$ cat src/rtl/brisc_pkg.sv
// Shared constants and types for the brisc core.
// Holds the memory-arbiter state enum and the bus-width defaults.
package brisc_pkg;

   // Width of a physical address on the main-memory port.
   localparam int ADDRESS_WIDTH = 32;

   // Width of one cache line moved on the main-memory port.
   localparam int CACHE_LINE_WIDTH = 256;

   // Upper bound on requesters sharing the memory port.
   localparam int ARB_MAX_PORTS = 8;

   typedef enum logic {
      ARB_IDLE,
      ARB_BUSY
   } arb_state_e;

endpackage

$ cat src/rtl/rr_pick.sv
// Combinational rotating priority picker.
// Ports:
//   req   - request vector, one bit per port
//   ptr   - index of the highest-priority port
//   found - some request bit is set
//   index - first requesting port at or above ptr, wrapping
module rr_pick #(
   parameter int N = 2,
   localparam int IW = (N > 1) ? $clog2(N) : 1
) (
   input  logic [N-1:0]  req,
   input  logic [IW-1:0] ptr,
   output logic          found,
   output logic [IW-1:0] index
);

   localparam int DW = 2 * N;
   localparam int JW = $clog2(DW);

   logic [DW-1:0] dbl;
   logic [DW-1:0] lo_mask;
   logic [DW-1:0] masked;
   logic [JW-1:0] j;

   // The vector is doubled so the wrap-around case is just a
   // plain lowest-bit search: bits below ptr are cleared in the
   // lower copy, the upper copy catches ports below ptr.
   assign dbl     = {req, req};
   assign lo_mask = (DW'(1) << ptr) - DW'(1);
   assign masked  = dbl & ~lo_mask;

   // Scan downward so the lowest set bit is the one kept.
   always_comb begin
      found = 1'b0;
      j     = '0;
      for (int i = DW - 1; i >= 0; i--) begin
         if (masked[i]) begin
            found = 1'b1;
            j     = JW'(i);
         end
      end
   end

   assign index = (j >= JW'(N)) ? IW'(j - JW'(N)) : IW'(j);

endmodule

$ cat src/rtl/mem_arbiter_rr.sv
// N-port arbiter for the shared main-memory port, fixed or
// round-robin priority, grant held until the owner drops req.
// Ports:
//   clk, reset          - clock, synchronous active-high reset
//   req/write/addr/wdata - per-port request bundle (packed arrays)
//   grant, owner, busy  - current ownership
//   mem_req/mem_write/mem_addr/mem_data - routed memory request
module mem_arbiter_rr
   import brisc_pkg::*;
#(
   parameter int NUM_PORTS   = 2,
   parameter int ADDR_W      = ADDRESS_WIDTH,
   parameter int DATA_W      = CACHE_LINE_WIDTH,
   parameter int ROUND_ROBIN = 1,
   localparam int OW = (NUM_PORTS > 1) ? $clog2(NUM_PORTS) : 1
) (
   input  logic                            clk,
   input  logic                            reset,
   input  logic [NUM_PORTS-1:0]            req,
   input  logic [NUM_PORTS-1:0]            write,
   input  logic [NUM_PORTS-1:0][ADDR_W-1:0] addr,
   input  logic [NUM_PORTS-1:0][DATA_W-1:0] wdata,
   output logic [NUM_PORTS-1:0]            grant,
   output logic [OW-1:0]                   owner,
   output logic                            busy,
   output logic                            mem_req,
   output logic                            mem_write,
   output logic [ADDR_W-1:0]               mem_addr,
   output logic [DATA_W-1:0]               mem_data
);

   arb_state_e    state_q;
   logic [OW-1:0] owner_q;
   logic [OW-1:0] ptr_q;

   logic [OW-1:0] pick_ptr;
   logic [OW-1:0] win;
   logic [OW-1:0] nxt_ptr;
   logic          found;

   // Fixed priority is the rotating picker pinned at port 0.
   assign pick_ptr = (ROUND_ROBIN != 0) ? ptr_q : '0;

   rr_pick #(
      .N (NUM_PORTS)
   ) u_pick (
      .req   (req),
      .ptr   (pick_ptr),
      .found (found),
      .index (win)
   );

   // Port after the winner becomes top priority next time.
   assign nxt_ptr = (win == OW'(NUM_PORTS - 1)) ? '0
                                                : win + OW'(1);

   always_ff @(posedge clk) begin
      if (reset) begin
         state_q <= ARB_IDLE;
         owner_q <= '0;
         ptr_q   <= '0;
      end else begin
         unique case (state_q)
            ARB_IDLE: begin
               if (found) begin
                  state_q <= ARB_BUSY;
                  owner_q <= win;
                  if (ROUND_ROBIN != 0) begin
                     ptr_q <= nxt_ptr;
                  end
               end
            end
            ARB_BUSY: begin
               // No preemption: only the owner's release matters.
               if (!req[owner_q]) begin
                  state_q <= ARB_IDLE;
               end
            end
            default: state_q <= ARB_IDLE;
         endcase
      end
   end

   // Everything reads as zero while idle; while busy the owner's
   // bundle is muxed straight through, so mem_req falls in the
   // same cycle the owner drops req.
   always_comb begin
      grant     = '0;
      owner     = '0;
      busy      = 1'b0;
      mem_req   = 1'b0;
      mem_write = 1'b0;
      mem_addr  = '0;
      mem_data  = '0;
      if (state_q == ARB_BUSY) begin
         grant[owner_q] = 1'b1;
         owner          = owner_q;
         busy           = 1'b1;
         mem_req        = req[owner_q];
         mem_write      = write[owner_q];
         mem_addr       = addr[owner_q];
         mem_data       = wdata[owner_q];
      end
   end

endmodule

$ cat config.mk
export PLATFORM = asap7
export DESIGN_NAME = mem_arbiter_rr
export DESIGN_NICKNAME = d
export VERILOG_FILES = /design/src/rtl/brisc_pkg.sv /design/src/rtl/rr_pick.sv /design/src/rtl/mem_arbiter_rr.sv
export SDC_FILE = /design/constraint.sdc
export NUM_CORES = 1
export LEC_CHECK = 0
export BUFFER_PORTS_ARGS = -buffer_cell BUFx3_ASAP7_75t_R
export CORE_AREA = 2.5 2.5 27.2 27.4
export CORNER = BC
export CTS_BUF_LIST = BUFx16f_ASAP7_75t_R
export DETAILED_ROUTE_END_ITERATION = 8
export DIE_AREA = 0 0 29.7 29.9
export PLACE_DENSITY = 0.46
export SETUP_SLACK_MARGIN = 50.0
export SLEW_MARGIN = 20
export SYNTH_ARGS = -nofsm -noshare
export SYNTH_HDL_FRONTEND = slang
export SYNTH_HIERARCHICAL = 1
export SYNTH_MINIMUM_KEEP_SIZE = 0
export SYNTH_SLANG_ARGS = --single-unit
$ cat constraint.sdc
# times in ps, capacitances in fF
create_clock -name clk -period 200 [get_ports clk]
set_input_delay 10 -clock clk [delete_from_list [all_inputs] [get_ports clk]]
set_output_delay 10 -clock clk [all_outputs]
set_load 1 [all_outputs]
## Yosys cells after proc, flatten, opt, wreduce, memory -nomap -nowiden

Cells that the tools add are included.

| cells by class | value |
|---|---|
| shifts and indexed selects | 1 |
| reduce and logical (&&, ||, !) cells | 2 |
| muxes and demuxes | 30 |
| magnitude comparators | 3 |
| add/subtract/negate cells | 3 |
| bitwise gates (word level) | 3 |

Operators with widths:

| operator | number |
|---|---|
| two-way mux 256 bit | 3 |
| two-way mux 32 bit | 3 |
| two-way mux 1 bit | 17 |
| two-way mux 2 bit | 5 |
| AND 4 bit | 1 |
| inverter 4 bit | 1 |
| left shift 1 x 1 -> 4 bit (first input constant) | 1 |
| subtractor 4 x 2 -> 4 bit (second input constant) | 1 |
| greater-or-equal comparator 2 bit (second input constant) | 1 |
| less-than comparator 1 x 2 -> 1 bit (second input constant) | 1 |
| case mux 1 bit (2 select lines) | 1 |
| AND reduction 2 bit | 1 |
| adder 1 bit (second input constant) | 1 |
| demux 1 bit (select 1 bit) | 1 |
| greater-or-equal comparator 1 bit (second input constant) | 1 |
| logical AND 1 bit | 1 |
| inverter 1 bit | 1 |
| subtractor 1 bit (second input constant) | 1 |

| storage, ports and cells | value |
|---|---|
| flip-flop bits (word level) | 3 |
| output and inout port bits | 294 |

## Logic depth before layout (Yosys ltp)

| depth | value |
|---|---|
| word-level depth | 12 |
| mapped depth | 6 |
| mapped depth without buffers | 5 |

## By module

Netlist, hierarchy kept.

Modules (own cells, without submodules):

| module | instances | area an instance (µm²) | sequential area each (µm²) | cells each |
|---|---|---|---|---|
| mem_arbiter_rr | 1 | 86.664 | 0.875 | 984 |
| rr_pick | 1 | 0.248 | 0.000 | 3 |

## Worst setup path before layout

OpenSTA, ideal clock, no wires.

| timing path | value |
|---|---|
| path type | reg2out |
| from | reg owner_q |
| to | out mem_data[194] |
| path slack | 51.6 ps |
| required time | 190.0 ps |
| arrival | 138.4 ps |
| stages on the path, launching flop included | 6 |
| cells stage by stage | DFFHQNx1 BUFx6f BUFx2 AND2x2 AO21x1 AND2x2 |

| on the way | value |
|---|---|
| longest elaborated chain between the ends | 3 |

RTL lines:

| element | RTL line | source |
|---|---|---|
| start, declared | mem_arbiter_rr.sv:33 | `logic [OW-1:0] owner_q;` |
| start signal, assigned | mem_arbiter_rr.sv:67 | `owner_q <= win;` |
| two-way mux 256 bit (implied by the code) (2 in a row) | mem_arbiter_rr.sv:102 | `mem_data = wdata[owner_q];` |
| two-way mux 256 bit | mem_arbiter_rr.sv:95 | `if (state_q == ARB_BUSY) begin` |
| end, declared | mem_arbiter_rr.sv:29 | `output logic [DATA_W-1:0] mem_data` |

No other way between the ends. The select of a mux whose other input is x is not followed.

## Final worst setup path

| timing path | value |
|---|---|
| from | reg owner_q |
| to | out mem_data[52] |

Same word-level chain as after synthesis.

==> out/metrics.yaml <==
synthesis:
  async_flop_share_pct: 0
  ys.flop_type: "DFFHQNx1"
  synth_fp_nets: 1569
  synth_largest_area_cell: "AND2x2"
  synth-seq-cells: 3
  avgSynthCellArea_um2: 0.0881
  syn-cell-area_um2: 86.9
  synth_cell_types: 16
  yosysSeqAreaShare_pct: 1.01
  syn_inst: 987
  yosysMostFrequentCell: "AND2x2"
  yosys_warnings: 33
  synth_area_leaders: "AND2x2 58%, AO21x1 29%, BUFx2 5.0%"
  synth_top_area_share_pct: 58.4
  synthTopCellsByCount: "580 x AND2x2, 291 x AO21x1, 60 x BUFx2, 22 x BUFx3, 12 x BUFx6f"
timing:
  period_share_pct: 110
  tns_ps: -2712
  hold_ws_ps: 2.74
  finalHoldViolCount: 0
  drv_slew: 0
  final.min_clock_period_ps: 221
  max_freq_mhz: 4530
  setup_viol: 287
  tightest_slew_ps: 67.2
  finClkSkew_ps: 0.578
  rsz0062_at_grt: "true"
  relSlewSlack_pct: 79.0
  setup_ws_ps: -20.8
placed_design:
  dp.cells: 1987
  hpwlAfterDp_um: 6730
  gp_congestion: 0.616
  place_area_um2: 165
  pre_cts_ws_ps: 6.95
  portBuffers: 875
grt:
  track_usage_pct: 9.56
  grt-ovfl-total: 0
  grt_pass1_wl_um: 9780
  grt_pass1_vias: 12307
  grt_max_degree: 46
routing:
  wl_m4_um: 1690
  route.m3.wl_um: 2390
  drc: 0
  drt-initial-drc-count: 223
  wl_per_cell_um: 3.75
  wirelength_m2_um: 2160
  ant_nets: 0
  vias: 12777
  via_per_inst: 6.34
  wl_um: 7560
  dr.pass1.iters: 4
setup_path:
  cp.required_ps: 190
  critPathArrivalTime_ps: 211
  worstSetupPathType: "flip-flop to output pin"
  r2r-start: "owner_q"
  ff2ff_setup_slack_ps: 37
  crit_end: "mem_data[52]"
  cp_slowest_cell: "DFFHQNx3"
  cp-end-kind: "output pin"
  cp-start-kind: "flip-flop"
  critPathLaunch: "owner_q"
  cpPeakStageDelay_ps: 55
  reg2regPathDepth: 5
  crit_chain: "BUFx6f, BUFx12f, BUFx6f, AND2x2, AO21x1, AND2x2, BUFx3"
  crit_fanout: 27
  r2r_end: "state_q"
floorplan:
  die_h_um: 29.9
  die-area_um2: 888
  core_area_um2: 605
  ioPinCount: 876
  fp.dieW_um: 29.7
  start_util_pct: 14.4
  num_rows: 91
pwr:
  p_leak_nw: 146
  power_density_mw_per_mm2: 9860
  p_total_mw: 1.70
  peakVddDrop_mv: 2.30
flow_run:
  cap_violations: 0
cts:
  clockRootBuffer: "BUFx16f"
  cts_buffer_depth: 2
  cts_tree: "built"
  clock-sinks: 3
  cts.clk_slew.worst_paths_ps: 5
  cts_buffers: 3
  htree_levels: 1
  clkLatencyLatePin_ps: 27
status:
  violations: "negative setup slack"
  status: "finished with violations"
finish:
  fillers: 3029
  areaGrowthSynthToFinish_pct: 98.1
  final_area_um2: 172
  layout.cells.non_filler: 2015
  seq_area_um2: 0.904
  drive_gt1_share_pct: 83.4
  antenna-diode-count: 0
  layout.nets: 2416
  multi_input_area_um2: 77.8
  fin_util_pct: 28.5
hold_path:
  hold_class: "input port to flip-flop"
[worst max-delay path: cells and delay by family, from the launching register on]
kind	cells	cell delay, ps
AO/OA/AOI/OAI	1	16
buffers and inverters	4	63
flip-flops	1	55
AND/OR/NAND/NOR	2	38
[routing by layer]
| layer | vias up | track usage (%) | part of all wire [%] |
|---|---|---|---|
| M7 | - | 0 | 0 |
| M6 | 2 | 0 | 0 |
| M5 | 6 | 9.35 | 17 |
| M4 | 526 | 10.8 | 22 |
| M3 | 1319 | 13.4 | 32 |
| M2 | 6077 | 15.4 | 29 |
| M1 | 4847 | - | - |
[worst min path at each step]
stage | slack, ps | to | cells past startpoint | from
2_1_floorplan | 5 | owner_q | 1 | reset
3_3_place_gp | 19 | owner_q | 2 | reset
3_5_place_dp | 19 | owner_q | 2 | reset
4_1_cts | 1 | state_q | 3 | req[1]
5_1_grt | 3 | state_q | 3 | req[1]
6_report | 3 | state_q | 3 | req[1]
[timing repair]
action                     4_1_cts  5_1_grt
gates resized for setup         19       42
setup endpoints to repair      296      296
pin swaps                        6       10
setup buffers                    0       10
hold buffers                     1        0
hold endpoints to repair         1        0
gates cloned                     3       10
[cell type report]
type / count / share of cell area [%]
repair buffers: 939 / 50.4
multi-input cells: 881 / 45.2
well taps: 182 / 3.08
clock buffers: 3 / 0.559
flip-flops and latches: 3 / 0.525
inverters: 6 / 0.263
clock inverters: 1 / 0.0254
[flip-flops by register name, summed over array words and instances (netlist names)]
| name | cells |
|---|---|
| state_q | 1 |
| pick_ptr | 1 |
| owner_q | 1 |
[report_power, final]
group | switching [mW] | total [mW] | internal (mW)
combinational | 0.501 | 1.51 | 1.01
sequential | 0.00195 | 0.0278 | 0.0259
clock | 0.0261 | 0.163 | 0.137
[logic make-up (layout without fill, tap and decap cells)]
| family | after synthesis | in the layout | share of synthesized area (%) |
|---|---|---|---|
| simple gates | 585 | 585 | 58.9 |
| compound gates | 296 | 296 | 29.9 |
| buf+inv | 103 | 949 | 10.2 |
| flops | 3 | 3 | 1.01 |
[placed cells by master (no fill, tap or decap), types with 2 or more instances in the layout]
master    synthesis  routed
AND2x4            0      10
AOI21x1           3       3
NOR2x1            2       2
DFFHQNx1          3       2
AND3x1            2       2
AO21x1          291     291
BUFx12f           1      13
INVx1             4       4
BUFx6f           12      20
BUFx4f            2       5
AND2x2          580     570
BUFx4             0       3
BUFx16f           0       5
BUFx3            22     893
Power figures use the tool's default switching activity.
